[src/rtl/phy_rx_link_ctrl_if.sv]
// Receive-path link interface: deserializer byte stream in, gated payload and link status out.
// master drives the byte stream; slave is the link controller.
interface phy_rx_link_ctrl_if;
  logic        rx_en;
  logic [7:0]  data_in;
  logic        data_in_valid;
  logic        code_err;
  logic [7:0]  data_out;
  logic        valid_out;
  logic        link_up;
  logic [1:0]  state;
  logic        sync_lost;
  logic [15:0] byte_cnt;

  modport master (
    output rx_en, data_in, data_in_valid, code_err,
    input  data_out, valid_out, link_up, state, sync_lost, byte_cnt
  );

  modport slave (
    input  rx_en, data_in, data_in_valid, code_err,
    output data_out, valid_out, link_up, state, sync_lost, byte_cnt
  );
endinterface

[src/rtl/phy_rx_link_ctrl.sv]
// PHY receive link-state controller: comma hunt, lock, payload gating and loss-of-sync detection.
// Runs at the byte rate; every output is registered.
module phy_rx_link_ctrl #(
  parameter logic [7:0]  COMMA    = 8'hBC,
  parameter int unsigned LOCK_CNT = 4,
  parameter int unsigned ERR_MAX  = 3,
  parameter int unsigned WIN_LEN  = 16
) (
  input logic               clk_f,
  input logic               reset,
  phy_rx_link_ctrl_if.slave rx
);

  typedef enum logic [1:0] {
    StDisabled = 2'd0,
    StHunt     = 2'd1,
    StLocking  = 2'd2,
    StActive   = 2'd3
  } state_e;

  localparam logic [3:0] LockCnt = 4'(LOCK_CNT);
  localparam logic [3:0] ErrMax  = 4'(ERR_MAX);
  localparam logic [7:0] WinLast = 8'(WIN_LEN - 1);

  state_e      state_q;
  logic [3:0]  bc_q;
  logic [3:0]  err_q;
  logic [7:0]  win_q;
  logic [15:0] byte_cnt_q;
  logic [7:0]  data_q;
  logic        valid_q;
  logic        link_q;
  logic        sync_q;

  logic       good_comma;
  logic [3:0] err_nxt;

  assign good_comma = (rx.data_in == COMMA) && !rx.code_err;
  assign err_nxt    = err_q + {3'b000, rx.code_err};

  always_ff @(posedge clk_f or posedge reset) begin
    if (reset) begin
      state_q    <= StDisabled;
      bc_q       <= '0;
      err_q      <= '0;
      win_q      <= '0;
      byte_cnt_q <= '0;
      data_q     <= '0;
      valid_q    <= 1'b0;
      link_q     <= 1'b0;
      sync_q     <= 1'b0;
    end else begin
      valid_q <= 1'b0;
      sync_q  <= 1'b0;
      if (rx.data_in_valid) data_q <= rx.data_in;

      // Disable wins everywhere; byte_cnt is kept until the next lock.
      if (!rx.rx_en) begin
        state_q <= StDisabled;
        link_q  <= 1'b0;
        bc_q    <= '0;
        err_q   <= '0;
        win_q   <= '0;
      end else begin
        unique case (state_q)
          StDisabled: state_q <= StHunt;

          StHunt: begin
            if (rx.data_in_valid && good_comma) begin
              state_q <= StLocking;
              bc_q    <= 4'd1;
            end
          end

          StLocking: begin
            if (rx.data_in_valid) begin
              if (good_comma) begin
                if (bc_q + 4'd1 == LockCnt) begin
                  state_q    <= StActive;
                  link_q     <= 1'b1;
                  bc_q       <= '0;
                  byte_cnt_q <= '0;
                  err_q      <= '0;
                  win_q      <= '0;
                end else begin
                  bc_q <= bc_q + 4'd1;
                end
              end else begin
                state_q <= StHunt;
                bc_q    <= '0;
              end
            end
          end

          StActive: begin
            if (rx.data_in_valid) begin
              // Loss of sync outranks the window rollover.
              if (err_nxt >= ErrMax) begin
                state_q <= StHunt;
                link_q  <= 1'b0;
                sync_q  <= 1'b1;
                err_q   <= '0;
                win_q   <= '0;
                bc_q    <= '0;
              end else begin
                if (!rx.code_err && rx.data_in != COMMA) begin
                  valid_q    <= 1'b1;
                  byte_cnt_q <= byte_cnt_q + 16'd1;
                end
                if (win_q == WinLast) begin
                  win_q <= '0;
                  err_q <= '0;
                end else begin
                  win_q <= win_q + 8'd1;
                  err_q <= err_nxt;
                end
              end
            end
          end

          default: state_q <= StDisabled;
        endcase
      end
    end
  end

  assign rx.data_out  = data_q;
  assign rx.valid_out = valid_q;
  assign rx.link_up   = link_q;
  assign rx.state     = state_q;
  assign rx.sync_lost = sync_q;
  assign rx.byte_cnt  = byte_cnt_q;

endmodule

[src/flat_wrapper.sv]
// flat-port wrapper written by rule: the top's interface ports become plain ports
module phy_rx_link_ctrl_flat 
#(
  parameter logic [7:0]  COMMA    = 8'hBC,
  parameter int unsigned LOCK_CNT = 4,
  parameter int unsigned ERR_MAX  = 3,
  parameter int unsigned WIN_LEN  = 16
)
  (clk_f, reset, rx_rx_en, rx_data_in, rx_data_in_valid, rx_code_err, rx_data_out, rx_valid_out, rx_link_up, rx_state, rx_sync_lost, rx_byte_cnt);
  phy_rx_link_ctrl_if rx_i ();
  input logic clk_f;
  input logic reset;
  input wire logic [$bits(rx_i.rx_en)-1:0] rx_rx_en;
  input wire logic [$bits(rx_i.data_in)-1:0] rx_data_in;
  input wire logic [$bits(rx_i.data_in_valid)-1:0] rx_data_in_valid;
  input wire logic [$bits(rx_i.code_err)-1:0] rx_code_err;
  output wire logic [$bits(rx_i.data_out)-1:0] rx_data_out;
  output wire logic [$bits(rx_i.valid_out)-1:0] rx_valid_out;
  output wire logic [$bits(rx_i.link_up)-1:0] rx_link_up;
  output wire logic [$bits(rx_i.state)-1:0] rx_state;
  output wire logic [$bits(rx_i.sync_lost)-1:0] rx_sync_lost;
  output wire logic [$bits(rx_i.byte_cnt)-1:0] rx_byte_cnt;
  assign rx_i.rx_en = rx_rx_en;
  assign rx_i.data_in = rx_data_in;
  assign rx_i.data_in_valid = rx_data_in_valid;
  assign rx_i.code_err = rx_code_err;
  assign rx_data_out = rx_i.data_out;
  assign rx_valid_out = rx_i.valid_out;
  assign rx_link_up = rx_i.link_up;
  assign rx_state = rx_i.state;
  assign rx_sync_lost = rx_i.sync_lost;
  assign rx_byte_cnt = rx_i.byte_cnt;
  phy_rx_link_ctrl #(.COMMA(COMMA), .LOCK_CNT(LOCK_CNT), .ERR_MAX(ERR_MAX), .WIN_LEN(WIN_LEN)) u_core (.clk_f(clk_f), .reset(reset), .rx(rx_i));
endmodule
[config.mk]
export PLATFORM = ihp-sg13g2
export DESIGN_NAME = phy_rx_link_ctrl_flat
export DESIGN_NICKNAME = d
export VERILOG_FILES = /design/src/rtl/phy_rx_link_ctrl_if.sv /design/src/rtl/phy_rx_link_ctrl.sv /design/src/flat_wrapper.sv
export SDC_FILE = /design/constraint.sdc
export NUM_CORES = 1
export LEC_CHECK = 0
export ABC_AREA = 0
export BUFFER_PORTS_ARGS = -buffer_cell sg13g2_buf_2
export CAP_MARGIN = 15
export CORE_MARGIN = 20
export CORE_UTILIZATION = 56
export DETAILED_ROUTE_END_ITERATION = 6
export GPL_TIMING_DRIVEN = 0
export HOLD_SLACK_MARGIN = 0.08
export PLACE_DENSITY = 0.82
export SLEW_MARGIN = 20
export SYNTH_ARGS = -nofsm -noshare
export SYNTH_HDL_FRONTEND = slang
export SYNTH_SLANG_ARGS = --single-unit
[constraint.sdc]
create_clock -name clk_f -period 1.4 [get_ports clk_f]
set_input_delay 0 -clock clk_f [delete_from_list [all_inputs] [get_ports clk_f]]
set_output_delay 0 -clock clk_f [all_outputs]
set_load 0.02 [all_outputs]
==> results.sh, run 1 <==
export IMPL_synth_top_area_share=0.5142
export IMPL_start_kind="input port"
export IMPL_die_area_mm2=0.01576
export IMPL_n_antenna_cell=0
export IMPL_peakVddDrop_mv=8.679
export IMPL_critPathKind="in -> reg"
export IMPL_vias=2055
export IMPL_ys_seq_elements=43
export IMPL_drt_iter0_drc=203
export IMPL_fin_crit_sh=0.9657
export IMPL_holdWs_ns=0.09939
export IMPL_start_util=0.6075
export IMPL_gp_congestion=0.5051
export IMPL_numCtsBuffers=9
export IMPL_multi_input_area_mm2=0.001827
export IMPL_p_leak_nw=136.9
export IMPL_timing_final_crit_period_ns=1.352
export IMPL_hold_class="in -> reg"
export IMPL_drv_fanout=0
export IMPL_utilization=0.7441
export IMPL_maxCapViolations=0
export IMPL_max_slew_worst_pin_slew_ns=0.2447
export IMPL_numPortBuffers=40
export IMPL_netlist_instances=246
export IMPL_skew_ns=0.003018
export IMPL_use_metal3=0.1049
export IMPL_die_h_um=125.5
export IMPL_grt_max_degree=9
export IMPL_p_per_area_mw_per_mm2=468.2
export IMPL_wl_per_cell_um=23.85
export IMPL_drive_above_1_share=0.2119
export IMPL_ctsLongestPathBuffers=2
export IMPL_syn_num_nets=259
export IMPL_via_per_inst=6.134
export IMPL_seq_area_frac_synth=0.5142
export IMPL_cp_top_family="buffers and inverters"
export IMPL_cts_sinks=43
export IMPL_synth_area_per_cell_um2=16.65
export IMPL_setup_violations=0
export IMPL_clk_pin_slew_ns=0.04
export IMPL_dp_cells=297
export IMPL_synth_top_flop_cell="dfrbpq_1"
export IMPL_grt_pass1_wl_um=12760
export IMPL_yosys_warnings=1
export IMPL_drc=0
export IMPL_ff_latch_area_mm2=0.002107
export IMPL_synth_top_cell_by_area="dfrbpq_1"
export IMPL_cp_required_ns=1.51
export IMPL_cts_tree="built"
export IMPL_postLayoutCellArea_mm2=0.005019
export IMPL_critical_path_cell_chain="dlygate4sd3_1 > buf_2 > nor2_1 > and4_1 > buf_2 > nand2_2 > o21ai_1 > dlygate4sd3_1 > a21oi_1"
export IMPL_finalWirelength_um=7989
export IMPL_n_tap_cell=0
export IMPL_grt_usage=0.07172
export IMPL_core_mm2=0.006744
export IMPL_h_tree_depth=3
export IMPL_ys_types=30
export IMPL_grt_util_metal2=0.1932
export IMPL_fillers=305
export IMPL_slew_headroom=0.9024
export IMPL_busiest_layer="Metal2"
export IMPL_row_count=21
export IMPL_dp_hpwl_um=5716
export IMPL_slew_violations=0
export IMPL_syn2layout_area_growth_pct=22.50
export IMPL_synth_area_leaders="dfrbpq_1, o21ai_1, a21oi_1"
export IMPL_die_x_um=125.5
export IMPL_groute_layer_metal4_usage=0
export IMPL_num_nets_final=345
export IMPL_layoutNonFillerInstCount=335
export IMPL_crit_buf_inv=4
export IMPL_cp_slowest_cell="dlygate4sd3_1"
export IMPL_cp_slowest_stage_delay_ns=0.38
export IMPL_tns_ns=0
export IMPL_place_area_mm2=0.004540
export IMPL_rsz0062_at_grt="no"
export IMPL_overflow=0
export IMPL_pin_count=42
export IMPL_antenna_found_initial=0
export IMPL_synth_most_common_cell="dfrbpq_1"
export IMPL_max_freq_mhz=739.6
export IMPL_synth_common_cells="dfrbpq_1, o21ai_1, nor2_1, nand2_1, a21oi_1"
export IMPL_endpoint_kind="flop"
export IMPL_syn_area_mm2=0.004097
export IMPL_finalHoldViolations=0
export IMPL_first_pass_iters=4
export IMPL_cp_arrival_ns=1.46
export IMPL_antenna_left=0
export IMPL_clock_latency_ns=0.23
export IMPL_crit_fanout=8
export IMPL_grt_pass1_vias=2015
export IMPL_root_buffer="buf_4"
export IMPL_status="completed"
flip-flops by register name, indices dropped and copies added (netlist names), 2 cells and up:
register,flops
u_core.win_q,8
u_core.bc_q,4
u_core.rx.data_out,8
u_core.err_q,2
u_core.rx.state,2
u_core.rx.byte_cnt,16
worst register-to-register path: stages (launching register included):
cell and delay [ns]:
dfrbpq_1 0.18, buf_2 0.08, buf_4 0.11, nand4_1 0.12, buf_2 0.12, or3_1 0.18
inv_2 0.06, and4_1 0.17, xnor2_1 0.09, nor2_1 0.04
what timing repair did:
action                                  CTS  global route
setup buffers                             6             7
hold endpoints to repair                 13             0
resized for setup                         0            11
hold buffers                             11             0
pin swaps                                 4             4
endpoints found under the setup margin   17            26
cell type report:
cell class	instances	share of cell area
sequential	43	0.4197
multi-input combinational	176	0.3641
timing repair buffer	75	0.1475
clock buffer	9	0.02603
inverter	18	0.02025
buffer	9	0.01699
clock inverter	5	0.005423
path summary, 6_finish.rpt:
| check | slack [ns] | to | start | cells past startpoint |
|---|---|---|---|---|
| max | 0.05 | u_core.rx.state[0] | rx_data_in[1] | 9 |
| min | 0.1 | u_core.rx.state[0] | rx_data_in_valid | 4 |
| max reg2reg | 0.13 | u_core.rx.byte_cnt[3] | u_core.rx.state[0] | 9 |
| min reg2reg | 0.31 | u_core.bc_q[2] | u_core.bc_q[2] | 2 |
| max in group asynchronous | 0.86 | u_core.rx.byte_cnt[14] | reset | 4 |
| min in group asynchronous | 0.19 | u_core.win_q[3] | reset | 3 |
kinds of logic after synthesis:
| kind of cell | after synthesis | synth area share |
|---|---|---|
| buffers and inverters | 27 | 0.04340 |
| AO/OA/AOI/OAI | 57 | 0.1351 |
| XOR/XNOR | 11 | 0.03897 |
| AND/OR/NAND/NOR | 99 | 0.2285 |
| multiplexers | 9 | 0.03986 |
| flip-flops | 43 | 0.5142 |
metal layers:
| layer | routed length, µm | part of all wire |
|---|---|---|
| Metal2 | 4348 | 0.54 |
| Metal4 | 226 | 0.028 |
| Metal5 | 0 | 0 |
| Metal3 | 3413 | 0.43 |
metrics by stage:
stage,power [mW],worst slack (ns)
6_report,2.350,0.04796
2_1_floorplan,1.772,0.1311
5_1_grt,2.419,0.0007807
3_3_place_gp,1.818,-0.07277
3_5_place_dp,1.827,-0.09664
4_1_cts,2.355,0.006405
power by group:
group	switching (mW)	internal, mW	total, mW
logic	0.0779	0.0674	0.145
registers	0.0106	1.67	1.69
clock network	0.273	0.247	0.519
total	0.361	1.99	2.35
layout by cell type, fill, tap and decap left out, types with 5 or more instances in the layout:
cell,n
xnor2_1,11
nand3_1,11
nand4_1,8
nand2_1,19
buf_4,13
a21oi_1,21
buf_2,48
buf_1,21
nor2_1,23
inv_1,21
mux2_1,9
o21ai_1,28
dlygate4sd3_1,11
dfrbpq_1,43
nand3b_1,5
Power figures use the tool's default switching activity.
==> run 2, diff against run 1 <==
--- a/config.mk
+++ b/config.mk
@@ -7,7 +7,6 @@
 export LEC_CHECK = 0
 export ABC_AREA = 0
 export BUFFER_PORTS_ARGS = -buffer_cell sg13g2_buf_2
-export CAP_MARGIN = 15
 export CORE_MARGIN = 20
 export CORE_UTILIZATION = 56
 export DETAILED_ROUTE_END_ITERATION = 6
==> constraint.sdc (replaced) <==
create_clock -name clk_f -period 1.34 [get_ports clk_f]
set_input_delay 0 -clock clk_f [delete_from_list [all_inputs] [get_ports clk_f]]
set_output_delay 0 -clock clk_f [all_outputs]
set_load 0.02 [all_outputs]
==> run 2 against run 1 <==
  * Highest routed layer unchanged
  * Sequential power up 4%
  * Count of clock-buffer cells in the layout stayed put
  * Sequential cell count is the same
  * Cell area grew 1.4%
  * Setup slack better by 0.037 ns
  * Global-route usage is 0.065 points lower
  * Die area unchanged
  * Hold slack improved by 0.027 ns
  * Total power grew 4.7%
  * Critical path depth stayed put
  * Sequential share of layout area decreased by 0.49 points
  * Routed wire length rose by 0.85%
==> results.sh, run 2 (synthesized netlist as in run 1, its figures left out) <==
export IMPL_grt_usage=0.07107
export IMPL_endpoint_kind="flop"
export IMPL_dr_wl_metal4_um=239
export IMPL_start_util=0.6075
export IMPL_max_freq_mhz=796.7
export IMPL_first_pass_iters=4
export IMPL_drive_above_1_share=0.2294
export IMPL_syn2layout_area_growth_pct=24.27
export IMPL_row_count=21
export IMPL_grt_max_degree=9
export IMPL_max_slew_worst_pin_slew_ns=0.2421
export IMPL_die_area_mm2=0.01576
export IMPL_drv_fanout=0
export IMPL_antenna_found_initial=0
export IMPL_fin_crit_sh=0.9367
export IMPL_vias=2062
export IMPL_cp_arrival_ns=1.36
export IMPL_wl_metal3_um=3410
export IMPL_cts_tree="built"
export IMPL_die_x_um=125.5
export IMPL_final_cell_mix="buf_2, dfrbpq_1, o21ai_1, buf_1, nor2_1"
export IMPL_hold_class="in -> reg"
export IMPL_via_per_inst=6.065
export IMPL_gp_congestion=0.5051
export IMPL_dp_hpwl_um=5716
export IMPL_peakVddDrop_mv=12.70
export IMPL_largest_reg_flops=16
export IMPL_n_tap_cell=0
export IMPL_layout_commonest_cell="buf_2"
export IMPL_drt_iter0_drc=175
export IMPL_maxCapViolations=0
export IMPL_start_kind="flop"
export IMPL_numPortBuffers=40
export IMPL_clk_pin_slew_ns=0.04
export IMPL_clock_latency_ns=0.22
export IMPL_layoutNonFillerInstCount=340
export IMPL_cts_sinks=43
export IMPL_skew_ns=0.003056
export IMPL_cp_required_ns=1.45
export IMPL_holdWs_ns=0.1263
export IMPL_grt_pass1_wl_um=12640
export IMPL_root_buffer="buf_4"
export IMPL_num_nets_final=350
export IMPL_pin_count=42
export IMPL_slew_violations=0
export IMPL_finalWirelength_um=8057
export IMPL_setup_violations=0
export IMPL_timing_final_crit_period_ns=1.255
export IMPL_utilization=0.7549
export IMPL_critPathKind="reg -> reg"
export IMPL_p_per_area_mw_per_mm2=483.1
export IMPL_core_mm2=0.006744
export IMPL_die_h_um=125.5
export IMPL_r2r_start="u_core.rx.state[0]"
export IMPL_antenna_left=0
export IMPL_crit_fanout=8
export IMPL_slew_headroom=0.9034
export IMPL_numCtsBuffers=9
export IMPL_dp_cells=297
export IMPL_wl_metal2_um=4407
export IMPL_drc=0
export IMPL_power_mw=2.460
export IMPL_h_tree_depth=3
export IMPL_finalHoldViolations=0
export IMPL_grt_pass1_vias=2009
export IMPL_n_antenna_cell=0
export IMPL_tns_ns=0
export IMPL_status="completed"
export IMPL_hp_start="rx_code_err"
export IMPL_overflow=0
export IMPL_ctsLongestPathBuffers=2
export IMPL_p_leak_nw=134.3
export IMPL_critPathLaunch="u_core.rx.state[0]"
export IMPL_wl_per_cell_um=23.70
[run 2: routing by layer]
layer,vias to the layer above,track usage,share of wire
Metal1,1080,-,-
Metal2,941,0.1923,0.55
Metal3,41,0.1033,0.42
Metal4,0,0,0.030
Metal5,-,0,0
[run 2: final timing paths]
check	slack, ns	cells past startpoint	endpoint
max in group asynchronous	0.79	4	u_core.bc_q[0]
min in group asynchronous	0.20	3	u_core.win_q[3]
worst min-delay path	0.13	4	u_core.err_q[0]
worst max-delay path	0.08	9	u_core.rx.byte_cnt[13]
worst min register to register	0.31	2	u_core.bc_q[2]
worst max register to register	0.08	9	u_core.rx.byte_cnt[13]
[run 2: cell type report]
cell class              instances  area (µm²)
multi-input cells             176        1833
flip-flops and latches         43        2112
clock buffers                   9       130.6
inverters                      18       101.6
clock inverters                 5       27.22
repair buffers                 80       789.3
fillers                       298        1653
plain buffers                   9       97.98
[run 2: power breakdown]
group	internal [mW]	total, mW	switching, mW
combinational	0.0736	0.156	0.0824
sequential	1.75	1.76	0.0108
clock	0.258	0.542	0.284
total	2.08	2.46	0.377
[run 2: critical path, stage by stage (launching register included)]
cell	delay, ns
dfrbpq_2	0.19
buf_2	0.09
buf_8	0.09
nand4_1	0.11
buf_2	0.12
or4_1	0.20
buf_4	0.10
a21oi_1	0.09
xnor2_1	0.10
nor2_1	0.04
[run 2: stage by stage]
step / setup WS, ns / area (µm²)
finish: 0.08481 / 5091
global route: -0.004305 / 5091
CTS: 0.004615 / 4941
detailed placement: -0.1566 / 4540
global placement: -0.1328 / 4460
floorplan: 0.07105 / 4097
[run 2: timing repair]
action	CTS	global route
gates resized for setup	4	16
setup buffers	6	12
setup endpoints to repair	23	28
pin swaps	4	9
endpoints found under the hold margin	13	0
hold buffers	11	0
